`config.mk`:
```
export PLATFORM = ihp-sg13g2
export DESIGN_NAME = audio_gain_stage
export DESIGN_NICKNAME = d
export VERILOG_FILES = /design/src/rtl/audio_pkg.sv /design/src/rtl/sat_scale.sv /design/src/rtl/audio_gain_stage.sv
export SDC_FILE = /design/constraint.sdc
export NUM_CORES = 1
export LEC_CHECK = 0
export ABC_AREA = 1
export BUFFER_PORTS_ARGS = -buffer_cell sg13g2_buf_2
export CAP_MARGIN = 20
export CORE_ASPECT_RATIO = 0.7
export CORE_MARGIN = 24
export CORE_UTILIZATION = 57
export CTS_BUF_LIST = sg13g2_buf_8
export CTS_CLUSTER_DIAMETER = 40
export CTS_CLUSTER_SIZE = 6
export DETAILED_ROUTE_END_ITERATION = 16
export GPL_TIMING_DRIVEN = 0
export PLACE_DENSITY = 0.85
export RECOVER_POWER = 25
export SYNTH_ARGS = -nofsm -noshare
export SYNTH_HDL_FRONTEND = slang
export SYNTH_SLANG_ARGS = --single-unit
export TNS_END_PERCENT = 30
```
`constraint.sdc`:
```
create_clock -name clk -period 3.45 [get_ports clk]
set_input_delay 0.1725 -clock clk [delete_from_list [all_inputs] [get_ports clk]]
set_output_delay 0.1725 -clock clk [all_outputs]
set_load 0.02 [all_outputs]
```
`src/rtl/audio_pkg.sv`:
```
// Shared widths, saturation limits, sample types and FSM states for the
// master output gain stage.
package audio_pkg;

  localparam int DATA_W    = 16;
  localparam int GAIN_W    = 8;
  localparam int FRAC_BITS = 4;
  localparam int PROD_W    = DATA_W + GAIN_W + 1;

  localparam logic [GAIN_W-1:0] GAIN_UNITY = GAIN_W'(1 << FRAC_BITS);

  localparam int SAT_MAX = (1 << (DATA_W - 1)) - 1;
  localparam int SAT_MIN = -(1 << (DATA_W - 1));

  typedef logic signed [DATA_W-1:0] sample_t;

  typedef struct packed {
    sample_t l;
    sample_t r;
  } stereo_t;

  typedef enum logic [1:0] {
    ST_IDLE,
    ST_MUL_L,
    ST_MUL_R,
    ST_UPDATE
  } state_t;

endpackage

```
`src/rtl/sat_scale.sv`:
```
// Combinational signed sample x unsigned Q4.4 gain, floor shift and
// saturation to the sample range. One instance is time-shared by L and R.
module sat_scale
  import audio_pkg::*;
(
  input  sample_t           i_sample,
  input  logic [GAIN_W-1:0] i_gain,
  output sample_t           o_result,
  output logic              o_sat
);

  localparam logic signed [PROD_W-1:0] LIM_HI = PROD_W'(SAT_MAX);
  localparam logic signed [PROD_W-1:0] LIM_LO = PROD_W'(SAT_MIN);

  logic signed [PROD_W-1:0] w_a;
  logic signed [PROD_W-1:0] w_b;
  logic signed [PROD_W-1:0] w_prod;
  logic signed [PROD_W-1:0] w_shift;

  // Gain is zero-extended so it stays non-negative as a signed operand.
  assign w_a     = PROD_W'(i_sample);
  assign w_b     = PROD_W'($signed({1'b0, i_gain}));
  assign w_prod  = w_a * w_b;
  assign w_shift = w_prod >>> FRAC_BITS;

  always_comb begin
    o_sat    = 1'b0;
    o_result = w_shift[DATA_W-1:0];
    if (w_shift > LIM_HI) begin
      o_sat    = 1'b1;
      o_result = sample_t'(SAT_MAX);
    end else if (w_shift < LIM_LO) begin
      o_sat    = 1'b1;
      o_result = sample_t'(SAT_MIN);
    end
  end

endmodule

```
`src/rtl/audio_gain_stage.sv`:
```
// Master output gain stage: once per DAC frame, latch the stereo sample,
// ramp the gain one step toward the target, scale, saturate and flag clips.
module audio_gain_stage
  import audio_pkg::*;
#(
  parameter int RAMP_STEP = 1,
  parameter int CLIP_HOLD = 4800
) (
  input  logic                  clk,
  input  logic                  rst,
  input  logic                  AUD_DACLRCK,
  input  logic [2*DATA_W-1:0]   audioIn,
  input  logic [GAIN_W-1:0]     gainTarget,
  output logic [2*DATA_W-1:0]   audioOut,
  output logic                  outValid,
  output logic [GAIN_W-1:0]     gainCur,
  output logic                  clipL,
  output logic                  clipR,
  output logic                  overrun
);

  localparam int                CNT_W = $clog2(CLIP_HOLD + 1);
  localparam logic [GAIN_W-1:0] STEP  = GAIN_W'(RAMP_STEP);
  localparam logic [CNT_W-1:0]  HOLD  = CNT_W'(CLIP_HOLD);

  logic              r_lrck_meta;
  logic              r_lrck_sync;
  logic              r_lrck_prev;
  logic              w_strobe;

  state_t            r_state;
  state_t            w_state_next;

  stereo_t           r_sample;
  logic [GAIN_W-1:0] r_gain;
  logic [GAIN_W-1:0] w_gain_next;
  logic [GAIN_W-1:0] w_gain_diff;
  sample_t           r_res_l;
  sample_t           r_res_r;
  logic [1:0]        r_sat;
  stereo_t           r_audio_out;
  logic              r_out_valid;
  logic              r_overrun;
  logic [1:0]        w_clip;

  sample_t           w_mul_in;
  sample_t           w_mul_out;
  logic              w_mul_sat;

  // Flops reset high so a frame clock already high at reset release is not an edge.
  always_ff @(posedge clk) begin
    if (rst) begin
      r_lrck_meta <= 1'b1;
      r_lrck_sync <= 1'b1;
      r_lrck_prev <= 1'b1;
    end else begin
      r_lrck_meta <= AUD_DACLRCK;
      r_lrck_sync <= r_lrck_meta;
      r_lrck_prev <= r_lrck_sync;
    end
  end

  assign w_strobe = r_lrck_sync & ~r_lrck_prev;

  always_ff @(posedge clk) begin
    if (rst) begin
      r_state <= ST_IDLE;
    end else begin
      r_state <= w_state_next;
    end
  end

  always_comb begin
    w_state_next = r_state;
    case (r_state)
      ST_IDLE:   if (w_strobe) w_state_next = ST_MUL_L;
      ST_MUL_L:  w_state_next = ST_MUL_R;
      ST_MUL_R:  w_state_next = ST_UPDATE;
      ST_UPDATE: w_state_next = ST_IDLE;
      default:   w_state_next = ST_IDLE;
    endcase
  end

  // Step limited to the remaining distance so the ramp never overshoots.
  always_comb begin
    w_gain_diff = '0;
    w_gain_next = r_gain;
    if (gainTarget > r_gain) begin
      w_gain_diff = gainTarget - r_gain;
      w_gain_next = r_gain + ((w_gain_diff < STEP) ? w_gain_diff : STEP);
    end else if (gainTarget < r_gain) begin
      w_gain_diff = r_gain - gainTarget;
      w_gain_next = r_gain - ((w_gain_diff < STEP) ? w_gain_diff : STEP);
    end
  end

  assign w_mul_in = (r_state == ST_MUL_R) ? r_sample.r : r_sample.l;

  sat_scale u_sat_scale (
    .i_sample (w_mul_in),
    .i_gain   (r_gain),
    .o_result (w_mul_out),
    .o_sat    (w_mul_sat)
  );

  always_ff @(posedge clk) begin
    if (rst) begin
      r_sample    <= '0;
      r_gain      <= GAIN_UNITY;
      r_res_l     <= '0;
      r_res_r     <= '0;
      r_sat       <= '0;
      r_audio_out <= '0;
      r_out_valid <= 1'b0;
      r_overrun   <= 1'b0;
    end else begin
      r_out_valid <= 1'b0;
      case (r_state)
        ST_IDLE: begin
          if (w_strobe) begin
            r_sample <= audioIn;
            r_gain   <= w_gain_next;
          end
        end
        ST_MUL_L: begin
          r_res_l  <= w_mul_out;
          r_sat[1] <= w_mul_sat;
        end
        ST_MUL_R: begin
          r_res_r  <= w_mul_out;
          r_sat[0] <= w_mul_sat;
        end
        ST_UPDATE: begin
          r_audio_out <= {r_res_l, r_res_r};
          r_out_valid <= 1'b1;
        end
        default: ;
      endcase
      if (w_strobe && (r_state != ST_IDLE)) begin
        r_overrun <= 1'b1;
      end
    end
  end

  // Index 1 is the left channel, index 0 the right.
  for (genvar gi = 0; gi < 2; gi++) begin : g_clip
    logic [CNT_W-1:0] r_cnt;
    logic [CNT_W-1:0] w_cnt_next;
    logic             r_flag;

    always_comb begin
      w_cnt_next = r_cnt;
      if (r_sat[gi]) begin
        w_cnt_next = HOLD;
      end else if (r_cnt != '0) begin
        w_cnt_next = r_cnt - CNT_W'(1);
      end
    end

    always_ff @(posedge clk) begin
      if (rst) begin
        r_cnt  <= '0;
        r_flag <= 1'b0;
      end else if (r_state == ST_UPDATE) begin
        r_cnt  <= w_cnt_next;
        r_flag <= (w_cnt_next != '0);
      end
    end

    assign w_clip[gi] = r_flag;
  end

  assign audioOut = r_audio_out;
  assign outValid = r_out_valid;
  assign gainCur  = r_gain;
  assign clipL    = w_clip[1];
  assign clipR    = w_clip[0];
  assign overrun  = r_overrun;

endmodule
```
==> metrics.md, run 1 <==
| Metric | Value |
|---|---|
| Post-route non-filler standard cell count | `2,387` |
| Final Hold Viols | `0` |
| Clock buffer depth | `3` |
| Cts hold-fix bufs | `0` |
| Die Ht | `211 µm` |
| Via count | `14,300` |
| Filler cell count | `1,557` |
| Library cells used by synthesis | `34` |
| Crit path from | `r_state[1]` |
| Sw Ratio | `19.7%` |
| Pwr/cell area | `157 mW/mm²` |
| Initial Utilization | `58.6%` |
| Hold Path Class | `in2reg` |
| Placement Setup Slack | `-1080 ps` |
| Routed len/inst | `25.4 µm` |
| CP required | `3640 ps` |
| # IOs | `87` |
| Slew @ Worst Pin | `460 ps` |
| CTS tree | `done` |
| Ys flop type | `dfrbpq_1` |
| Clock Skews | `12.9 ps` |
| Setup CP Type | `reg2reg` |
| Max Slew Vio Count | `0` |
| Mean post-synth cell area | `12.5 µm²` |
| Global-route wire length before repair | `88,100 µm` |
| CP Capture Type | `register` |
| Synth area leader | `dfrbpq_1` |
| RSZ-0062 raised after global routing | `yes` |
| H-tree depth | `5` |
| Yosys warns | `1` |
| Sequential power share | `51.9%` |
| Core Region | `0.0369 mm²` |
| Post-synth top area share | `32.0%` |
| Critical R2R Launch | `r_state[1]` |
| Post-DR vias/cell | `5.99` |
| Slew margin rel. | `81.6%` |
| Detail Route Antenna Nets | `0` |
| DRC viols | `0` |
| Comb power frac | `11.1%` |
| Cell Int Power | `0.00351 W` |
| Largest net degree at the start of global routing | `17` |
| Final Wtd Congestion | `0.516` |
| Vias in the first global route | `13,200` |
| VDD IR-drop max | `3470 µV` |
| Cell count after synthesis | `1,733` |
| Worst hold-check slack | `30.8 ps` |
| # rows | `42` |
| Tap Count | `0` |
| Num Clock Sinks | `141` |
| Seq/Total Area, Yosys | `32.0%` |
| Net switching power figure | `0.000861 W` |
| N_diodes | `0` |
| WP buf/inv | `25` |
| Most used cell along the critical path | `buf_1` |
| Gr usage total | `12.5%` |
| Status | `finished with violations` |
| Crit path DAT | `4990 ps` |
| Highest clock rate | `208 MHz` |
| Initial antenna violation count | `0` |
| Post-synthesis register bit count | `141` |
| Clk Latency, worst-skew pair | `310 ps` |
| Fin crit period | `4800 ps` |
| IO buf count | `85` |
| Clk slew on worst S/H paths | `30 ps` |
| Share of cells above drive strength 1 | `15.6%` |
| Root Driver | `buf_8` |
| Slowest-stage cell, CP | `dfrbpq_2` |
| Total CTS buffers | `49` |
| Starting DRC count in detailed routing | `1,196` |
| Final Util | `75.6%` |
| Max incr delay on CP | `200 ps` |
| HPWL Detailed | `36,300 µm` |
| Pins over their fanout limit | `1` |
| Mapped Area | `0.0216 mm²` |
| Hold wc startpoint | `AUD_DACLRCK` |
| Die area | `0.0592 mm²` |
| Nets | `2,419` |
| Placed Cells | `2,013` |
| Syn-to-layout area delta | `29.1%` |
| Leakage | `767 nW` |
| Clock power frac | `36.9%` |
| Final Cycle Share | `139%` |
| Violated checks | `fanout limit, setup timing` |
| Top cells by area, synth | `dfrbpq_1, nand2_1, xor2_1` |
| Horiz. Die Dim | `281 µm` |
| Gr ovfl total | `0` |
| Number of detailed-route iterations in the first pass | `7` |
| Crit-path max FO | `7` |
| Drt total wl | `60,600 µm` |
| Top delay family on crit path | `simple AND/OR/NAND/NOR gates` |
| Final worst setup slack | `-1350 ps` |
| Max-cap violation count | `0` |
| Setup violators final | `32` |
| Setup crit start kind | `register` |
through the flow:
step	setup TNS [ps]	power [W]	cell area [µm²]
detailed placement	-29360	0.00267	23800
global placement	-11160	0.00264	23400
global route	-47180	0.00448	27900
CTS	-12880	0.00431	27500
floorplan	0	0.00257	22600
finish	-40700	0.00437	27900
registers in the layout, summed over array words and instances (netlist names):
signal        count
audioOut         32
r_sample         32
g_clip.r_cnt     26
r_res_l          16
r_res_r          16
gainCur           8
r_sat             2
r_state           2
clipL             1
clipR             1
outValid          1
overrun           1
r_lrck_meta       1
r_lrck_prev       1
r_lrck_sync       1
synthesized netlist by cell type (all sizes together), types with 7 or more instances:
master  count
a22oi       8
a21o       33
xnor2      96
nand2b     44
buf        78
nand3      61
a21oi     143
nor2b      80
inv       212
nand2     370
o21ai     126
xor2      117
and2       34
a221oi      7
dfrbpq    141
nor2      162
power groups by stage:
stage | clock [W] | combinational [W] | sequential [W]
detailed placement | 0 | 0.000380 | 0.00229
global route | 0.00169 | 0.000519 | 0.00227
global placement | 0 | 0.000356 | 0.00228
floorplan | 0 | 0.000282 | 0.00228
CTS | 0.00160 | 0.000439 | 0.00227
finish | 0.00161 | 0.000487 | 0.00227
logic make-up (layout without fill, tap and decap cells):
kind of cell / after synthesis / after routing / share of synthesized area (%)
other: 1 / 141 / 0.0336
buffers and inverters: 290 / 804 / 9.65
AO/OA/AOI/OAI: 317 / 317 / 14.2
flip-flops: 141 / 141 / 32.0
XOR/XNOR: 213 / 213 / 14.3
AND/OR/NAND/NOR: 771 / 771 / 29.9
layout by cell type (no fill, tap or decap), types with 81 or more instances in the layout:
master and instances:
buf_1 415, dfrbpq_1 139, tiehi 141, xnor2_1 96, nand2_2 109, inv_1 205, nor2_1 142, nand2_1 261
o21ai_1 126, xor2_1 117, a21oi_1 132, buf_2 81
worst reg2reg max path: cells and delay by family, from the launching register on:
family	cells	stage delay, ps
XOR/XNOR	3	430
buffers and inverters	25	1880
flip-flops	1	200
AND/OR/NAND/NOR	24	2160
path summary, 6_finish.rpt:
kind / end / slack [ps] / cells past startpoint
worst max-delay path: r_res_l[10] / -1350 / 52
worst min-delay path: r_lrck_meta / 30 / 2
worst max register to register: r_res_l[10] / -1350 / 52
worst min register to register: r_lrck_sync / 270 / 1
routing by layer:
metal / routed length, µm / global-route usage [%] / vias to the layer above
Metal2: 27400 / 30.0 / 6404
Metal4: 9200 / 3.18 / 32
Metal3: 23600 / 18.1 / 1165
Metal5: 381 / 0.200 / -
Metal1: - / - / 6686
repair_timing:
| action | 4_1_cts | 5_1_grt |
|---|---|---|
| setup buffers | 273 | 68 |
| setup endpoints to repair | 32 | 33 |
| pin swaps | 54 | 64 |
| resized for setup | 83 | 54 |
final cells by class:
cell class | count | area, µm² | share of cell area (%)
Multi-Input combinational cell | 1301 | 12900 | 46.2
Clock inverter | 13 | 70.8 | 0.254
Sequential cell | 141 | 6910 | 24.8
Inverter | 212 | 1240 | 4.45
Timing Repair Buffer | 455 | 3750 | 13.4
Clock buffer | 49 | 1160 | 4.14
Buffer | 75 | 846 | 3.03
Tie cell | 141 | 1020 | 3.67
No activity file was read; power rests on OpenSTA's default activity.
==> run 2: changes to the inputs <==
--- a/config.mk
+++ b/config.mk
@@ -5,12 +5,13 @@
 export SDC_FILE = /design/constraint.sdc
 export NUM_CORES = 1
 export LEC_CHECK = 0
-export ABC_AREA = 1
 export BUFFER_PORTS_ARGS = -buffer_cell sg13g2_buf_2
 export CAP_MARGIN = 20
+export CELL_PAD_IN_SITES_DETAIL_PLACEMENT = 0
+export CELL_PAD_IN_SITES_GLOBAL_PLACEMENT = 1
 export CORE_ASPECT_RATIO = 0.7
 export CORE_MARGIN = 24
-export CORE_UTILIZATION = 57
+export CORE_UTILIZATION = 45
 export CTS_BUF_LIST = sg13g2_buf_8
 export CTS_CLUSTER_DIAMETER = 40
 export CTS_CLUSTER_SIZE = 6
==> run 2 against run 1 <==
The flow still finishes with violations (fanout limit, setup timing). Largest power group unchanged. Global-route usage is 0.21 points lower. Clock skew rose by 0.90 ps. Critical path depth down 16. Worst hold slack improved by 200 ps. Core utilization down 18 points. Synthesized area rose by 37%. Sequential cell count did not move. Sequential share of layout area is 6.2 points lower. Cell count rose by 29%. Clock-buffer cell count unchanged. Critical path type unchanged.
==> metrics.md, run 2 <==
| Metric | Value |
|---|---|
| Filler cell count | `3,682 (+140%)` |
| Tap Count | `0 (unchanged)` |
| Final Hold Viols | `0 (unchanged)` |
| Clock buffer depth | `3 (unchanged)` |
| Core Region | `0.0647 mm² (+75%)` |
| IO buf count | `85 (unchanged)` |
| Sequential power share | `51.6% (-0.3 points)` |
| Seq/Total Area, Yosys | `23.4% (-8.6 points)` |
| Placed Cells | `2,769 (+38%)` |
| Clock power frac | `38.2% (+1.3 points)` |
| Mapped Area | `0.0295 mm² (+37%)` |
| Post-route non-filler standard cell count | `3,091 (+29%)` |
| Final Cycle Share | `125% (-14 points)` |
| Most frequent cell after synthesis | `nand2_1` |
| Setup violators final | `34 (+6.3%)` |
| Via count | `19,800 (+38%)` |
| Syn-to-layout area delta | `26.1%` |
| H-tree depth | `5 (unchanged)` |
| Crit path DAT | `4500 ps (-490 ps)` |
| VDD IR-drop max | `5020 µV (+45%)` |
| Cell Int Power | `0.00349 W (-0.49%)` |
| RR Endpoint | `r_res_r[0]` |
| Max incr delay on CP | `210 ps (about the same)` |
| CP required | `3650 ps (about the same)` |
| Most used cell along the critical path | `buf_16` |
| Comb power frac | `10.1% (-1.0 points)` |
| HPWL Detailed | `71,300 µm (+97%)` |
| Fin crit period | `4300 ps (-497 ps)` |
| Share of cells above drive strength 1 | `14.2% (-1.4 points)` |
| Final Power | `0.00434 W (-0.63%)` |
| N_diodes | `0 (unchanged)` |
| Die Ht | `262 µm (+24%)` |
| CP Capture Type | `register` |
| Horiz. Die Dim | `354 µm (+26%)` |
| Multi-input gate area | `0.0199 mm² (+54%)` |
| Final worst setup slack | `-850 ps (+497 ps)` |
| Most common library cell in the layout ignoring fill and taps | `buf_1` |
| Sw Ratio | `19.6% (-0.14 points)` |
| Gr ovfl total | `0 (unchanged)` |
| Setup crit start kind | `register` |
| Slew @ Worst Pin | `636 ps (+176 ps)` |
| # IOs | `87 (unchanged)` |
| FF+latch area | `0.00691 mm² (unchanged)` |
| Detail Route Antenna Nets | `0 (unchanged)` |
| Largest net degree at the start of global routing | `17 (unchanged)` |
| Yosys warns | `1 (unchanged)` |
| Register-to-register setup slack | `-850 ps (+500 ps)` |
| Worst Hold Depth | `4 (+2)` |
| Commonest cells after routing, fill and taps aside | `buf_1, nand2_1, o21ai_1` |
| Clock Skews | `13.8 ps (+0.896 ps)` |
| Vias in the first global route | `18,900 (+43%)` |
| Library cells used by synthesis | `41 (+21%)` |
| RSZ-0062 raised after global routing | `yes` |
| Reg2reg path depth | `36 (-31%)` |
| Worst hold-check slack | `232 ps (+201 ps)` |
| Root Driver | `buf_8` |
| Die area | `0.0929 mm² (+57%)` |
| Clk Latency, worst-skew pair | `320 ps (about the same)` |
| Synth area leader | `dfrbpq_1` |
| Leakage | `1940 nW (+150%)` |
| Max Slew Vio Count | `0 (unchanged)` |
| Final Util | `57.5% (-18 points)` |
| CTS tree | `done` |
| Total CTS buffers | `49 (unchanged)` |
| Slowest-stage cell, CP | `dfrbpq_2` |
| Hold wc startpoint | `rst` |
| Post-DR vias/cell | `6.40 (+6.9%)` |
| Number of detailed-route iterations in the first pass | `5 (-2)` |
| Ys flop type | `dfrbpq_1` |
| Critical R2R Launch | `r_state[1]` |
| Post-synthesis register bit count | `141 (unchanged)` |
| Final Wtd Congestion | `0.545 (+5.5%)` |
| Commonest cells post-synth | `nand2_1, o21ai_1, a21oi_1, nor2_1, buf_1` |
| Gr usage total | `12.3% (-0.21 points)` |
| Cell count after synthesis | `2,405 (+39%)` |
| Drt total wl | `91,800 µm (+51%)` |
| Initial antenna violation count | `0 (unchanged)` |
| Mean post-synth cell area | `12.3 µm² (-1.6%)` |
| Global-route wire length before repair | `133,000 µm (+51%)` |
| Hold EP | `g_clip[1].r_cnt[8]` |
| Status | `finished with violations` |
| Max-cap violation count | `0 (unchanged)` |
| Violated checks | `fanout limit, setup timing` |
| Top cells by area, synth | `dfrbpq_1, nand2_1, mux2_1` |
| Pwr/cell area | `117 mW/mm² (-26%)` |
| Crit-path max FO | `8 (+1)` |
| Net switching power figure | `0.000850 W (-1.3%)` |
| Routed len/inst | `29.7 µm (+17%)` |
| Pins over their fanout limit | `1 (unchanged)` |
| DRC viols | `0 (unchanged)` |
| Post-synth top area share | `23.4% (-8.6 points)` |
| Highest clock rate | `233 MHz (+12%)` |
| Nets | `3,123 (+29%)` |
| Initial Utilization | `45.6% (-13 points)` |
| Clk slew on worst S/H paths | `40 ps (about the same)` |
| # rows | `56 (+33%)` |
| Hold Path Class | `in2reg` |
| Setup CP Type | `reg2reg` |
| Starting DRC count in detailed routing | `1,653 (+38%)` |
| Slew margin rel. | `74.6% (-7.0 points)` |
| Setup TNS | `-24,490 ps (+16,220 ps)` |
| Num Clock Sinks | `141 (unchanged)` |
run 2: worst max path at each step:
stage	from	endpoint	slack [ps]
floorplan	r_state[1]	r_res_l[0]	90
finish	r_state[1]	r_res_r[0]	-850
CTS	r_state[1]	r_res_r[12]	-730
global placement	r_state[1]	r_res_r[4]	-790
detailed placement	r_state[1]	r_res_l[0]	-2500
global route	r_state[0]	r_res_r[0]	-1070
run 2: layout make-up:
cell class	count	share of cell area, %
clock inverters	13	0.190
tie cells	141	2.75
inverters	54	0.794
repair buffers	492	13.3
plain buffers	274	7.81
clock buffers	49	3.10
multi-input cells	1927	53.5
flip-flops and latches	141	18.6
run 2: routing by layer:
metal   vias up  track usage (%)  routed length [µm]
Metal1     9502                -                   -
Metal2     9013             24.9               37600
Metal3     1133             22.5               44500
Metal4      133            0.981                6960
Metal5        -            0.943                2650
run 2: through the flow:
stage	cell area [µm²]	setup slack, ps
3_3_place_gp	31300	-791
2_1_floorplan	30500	87.1
5_1_grt	37200	-1070
4_1_cts	36000	-733
6_report	37200	-850
3_5_place_dp	32300	-2500
run 2: worst max-delay path: cells and delay by family (launching register included):
family	cells	cell delay [ps]
buffers and inverters	17	1520
and+or+nand+nor	8	970
AOI/OAI and AO/OA	8	960
muxes	2	350
DFF	1	210
xor gates and xnor gates	1	160
run 2: cells by family (layout without fill, tap and decap cells):
| kind of cell | count (synthesis) | in the layout | share of synthesized area, % |
|---|---|---|---|
| other | 1 | 141 | 0.0246 |
| AND/OR/NAND/NOR | 1093 | 1093 | 31.8 |
| multiplexers | 116 | 116 | 7.15 |
| AO/OA/AOI/OAI | 543 | 543 | 18.6 |
| XOR/XNOR | 175 | 175 | 8.61 |
| flip-flops | 141 | 141 | 23.4 |
| buffers and inverters | 336 | 882 | 10.4 |
run 2: what timing repair did:
action	4_1_cts	5_1_grt
pin swaps	89	107
resized for setup	188	70
hold endpoints to repair	5	28
setup buffers	172	83
hold buffers	5	28
endpoints found under the setup margin	40	38
run 2: power by group through the flow:
stage / Clock, W / Combinational [W] / Sequential, W
after global routing: 0.00176 / 0.000466 / 0.00224
after detailed placement: 0 / 0.000335 / 0.00226
after CTS: 0.00167 / 0.000387 / 0.00224
after global placement: 0 / 0.000305 / 0.00226
final: 0.00166 / 0.000439 / 0.00224
after floorplan: 0 / 0.000223 / 0.00226
==> run 3: changes to the inputs <==
--- a/config.mk
+++ b/config.mk
@@ -12,7 +12,7 @@
 export CORE_ASPECT_RATIO = 0.7
 export CORE_MARGIN = 24
 export CORE_UTILIZATION = 45
-export CTS_BUF_LIST = sg13g2_buf_8
+export CTS_BUF_LIST = sg13g2_buf_4
 export CTS_CLUSTER_DIAMETER = 40
 export CTS_CLUSTER_SIZE = 6
 export DETAILED_ROUTE_END_ITERATION = 16
==> constraint.sdc (replaced) <==
create_clock -name clk -period 3.45 [get_ports clk]
set_input_delay 0.1725 -clock clk [delete_from_list [all_inputs] [get_ports clk]]
set_output_delay 0.1725 -clock clk [all_outputs]
set_load 0.05 [all_outputs]
==> run 3 against run 2 <==
The run still ends with fanout limit, setup timing unresolved. Worst hold slack lost 90 ps. Wire length down 0.97%. Via count is 1.2% lower. Critical path depth grew 2. Die area did not move. Clock skew up 12 ps. Sequential power about the same. Setup slack got worse by 60 ps. Critical endpoint unchanged.
==> metrics.md, run 3 (synthesized netlist as in run 2, its figures left out) <==
| Metric | Value |
|---|---|
| Status | `finished with violations` |
| Violated checks | `fanout limit, setup timing` |
| Critical R2R Launch | `r_state[0]` |
| Nets | `3,104 (-0.61%)` |
| Post-route non-filler standard cell count | `3,072 (-0.61%)` |
| IO buf count | `85 (unchanged)` |
| Largest net degree at the start of global routing | `17 (unchanged)` |
| Register-to-register setup slack | `-910 ps (-60 ps)` |
| Sw Ratio | `20.5% (+0.97 points)` |
| Drt total wl | `90,900 µm (-0.97%)` |
| Tap Count | `0 (unchanged)` |
| Pwr/cell area | `102 mW/mm² (-13%)` |
| Slew @ Worst Pin | `585 ps (-51.6 ps)` |
| Initial Utilization | `45.6% (unchanged)` |
| Num Clock Sinks | `141 (unchanged)` |
| Gr ovfl total | `0 (unchanged)` |
| # rows | `56 (unchanged)` |
| Post-DR vias/cell | `6.36 (-0.55%)` |
| Die Ht | `262 µm (unchanged)` |
| Final worst setup slack | `-911 ps (-60.2 ps)` |
| Most common library cell in the layout ignoring fill and taps | `buf_1` |
| WP buf/inv | `19 (+2)` |
| Slew margin rel. | `76.7% (+2.1 points)` |
| H-tree depth | `5 (unchanged)` |
| Total CTS buffers | `49 (unchanged)` |
| Crit-path max FO | `8 (unchanged)` |
| Max Slew Vio Count | `0 (unchanged)` |
| Gr usage total | `12.3% (+0.044 points)` |
| Routed len/inst | `29.6 µm (-0.35%)` |
| Placed Cells | `2,769 (unchanged)` |
| Worst hold-check slack | `141 ps (-90.4 ps)` |
| Cell Int Power | `0.00296 W (-15%)` |
| RSZ-0062 raised after global routing | `yes` |
| Pins over their fanout limit | `1 (unchanged)` |
| Setup violators final | `35 (+2.9%)` |
| Clock power frac | `28.4% (-9.8 points)` |
| HPWL Detailed | `71,300 µm (unchanged)` |
| Max-cap violation count | `0 (unchanged)` |
| # IOs | `87 (unchanged)` |
| Crit path DAT | `4670 ps (+170 ps)` |
| Slowest-stage cell, CP | `dfrbpq_1` |
| Final Power | `0.00372 W (-14%)` |
| Commonest cells after routing, fill and taps aside | `buf_1, nand2_1, o21ai_1` |
| Fin crit period | `4360 ps (+60.2 ps)` |
| Net switching power figure | `0.000765 W (-10%)` |
| Setup CP Type | `reg2reg` |
| Core Region | `0.0647 mm² (unchanged)` |
| Comb power frac | `11.7% (+1.6 points)` |
| Root Driver | `buf_4` |
| Hold wc startpoint | `rst` |
| Detail Route Antenna Nets | `0 (unchanged)` |
| Via count | `19,600 (-1.2%)` |
| CP required | `3760 ps (+110 ps)` |
| Global-route wire length before repair | `134,000 µm (+0.54%)` |
| Reg2reg path depth | `38 (+5.6%)` |
| CP Capture Type | `register` |
| Vias in the first global route | `18,900 (+0.42%)` |
| Horiz. Die Dim | `354 µm (unchanged)` |
| Final Cycle Share | `126% (+1.7 points)` |
| Final Hold Viols | `0 (unchanged)` |
| Clock buffer depth | `3 (unchanged)` |
| Top delay family on crit path | `buffers and inverters` |
| RR Endpoint | `r_res_r[0]` |
| Final Util | `56.5% (-1.0 points)` |
| VDD IR-drop max | `3950 µV (-21%)` |
| Starting DRC count in detailed routing | `1,518 (-8.2%)` |
| N_diodes | `0 (unchanged)` |
| Hold EP | `g_clip[1].r_cnt[8]` |
| Leakage | `1960 nW (+0.73%)` |
| Max incr delay on CP | `200 ps (about the same)` |
| CTS tree | `done` |
| Die area | `0.0929 mm² (unchanged)` |
| Hold Path Class | `in2reg` |
| Setup TNS | `-28,120 ps (-3630 ps)` |
| Sequential power share | `59.9% (+8.3 points)` |
| Setup crit start kind | `register` |
| Most used cell along the critical path | `buf_16` |
| Clk slew on worst S/H paths | `60 ps (+20 ps)` |
| Initial antenna violation count | `0 (unchanged)` |
| Number of detailed-route iterations in the first pass | `5 (unchanged)` |
| Syn-to-layout area delta | `23.8%` |
| Share of cells above drive strength 1 | `14.0% (-0.21 points)` |
| Final Wtd Congestion | `0.545 (unchanged)` |
| Clock Skews | `26.2 ps (+12.5 ps)` |
| Worst Hold Depth | `4 (unchanged)` |
| Highest clock rate | `229 MHz (-1.4%)` |
| DRC viols | `0 (unchanged)` |
| Clk Latency, worst-skew pair | `430 ps (+110 ps)` |
==> run 3: power groups by stage <==
stage	Combinational [W]	Sequential [W]	Clock (W)
2_1_floorplan	0.000223	0.00226	0
3_3_place_gp	0.000307	0.00226	0
3_5_place_dp	0.000336	0.00226	0
4_1_cts	0.000407	0.00223	0.00106
5_1_grt	0.000460	0.00223	0.00114
6_report	0.000434	0.00223	0.00106
==> run 3: how the worst max path moves through the flow <==
stage	from	end	slack (ps)	cells past startpoint
after CTS	r_state[1]	r_res_r[8]	-750	36
final	r_state[0]	r_res_r[0]	-910	38
after detailed placement	r_state[1]	r_res_l[0]	-2500	34
after global routing	r_state[0]	r_res_r[0]	-1080	35
after global placement	r_state[1]	r_res_r[4]	-790	28
after floorplan	gainCur[4]	r_res_l[0]	80	25
==> run 3: area by class of cell <==
| class | instances | area (µm²) |
|---|---|---|
| Tie cell | 141 | 1020 |
| Fill cell | 3746 | 28200 |
| Multi-Input combinational cell | 1927 | 19900 |
| Clock buffer | 49 | 711 |
| Sequential cell | 141 | 6910 |
| Clock inverter | 13 | 70.8 |
| Buffer | 275 | 2920 |
| Inverter | 54 | 296 |
| Timing Repair Buffer | 472 | 4740 |
==> run 3: what timing repair did <==
item,CTS,global route
resized for setup,175,66
setup buffers,175,53
pin swaps,92,90
endpoints found under the setup margin,40,38
endpoints found under the hold margin,33,0
hold buffers,33,0
==> run 3: metal layers <==
metal	share of wire (%)	GRT usage [%]	up-vias	wire length, µm
Metal4	6.6	0.757	151	6030
Metal2	42	25.3	8929	37800
Metal1	-	-	9454	-
Metal5	3.0	0.932	-	2760
Metal3	49	22.5	1017	44300
==> run 3: worst reg2reg max path: cells and delay by family, from the launching register on <==
kind,cells,stage delay (ps)
AND/OR/NAND/NOR,8,1070
buffers and inverters,19,1640
AO/OA/AOI/OAI,9,980
flip-flops,1,200
multiplexers,2,360
==> run 3: per-stage QoR <==
| stage | setup slack [ps] | cell area (µm²) |
|---|---|---|
| finish | -911 | 36600 |
| CTS | -748 | 36000 |
| global route | -1080 | 36600 |
| floorplan | 76.5 | 30500 |
| global placement | -791 | 31300 |
| detailed placement | -2500 | 32300 |
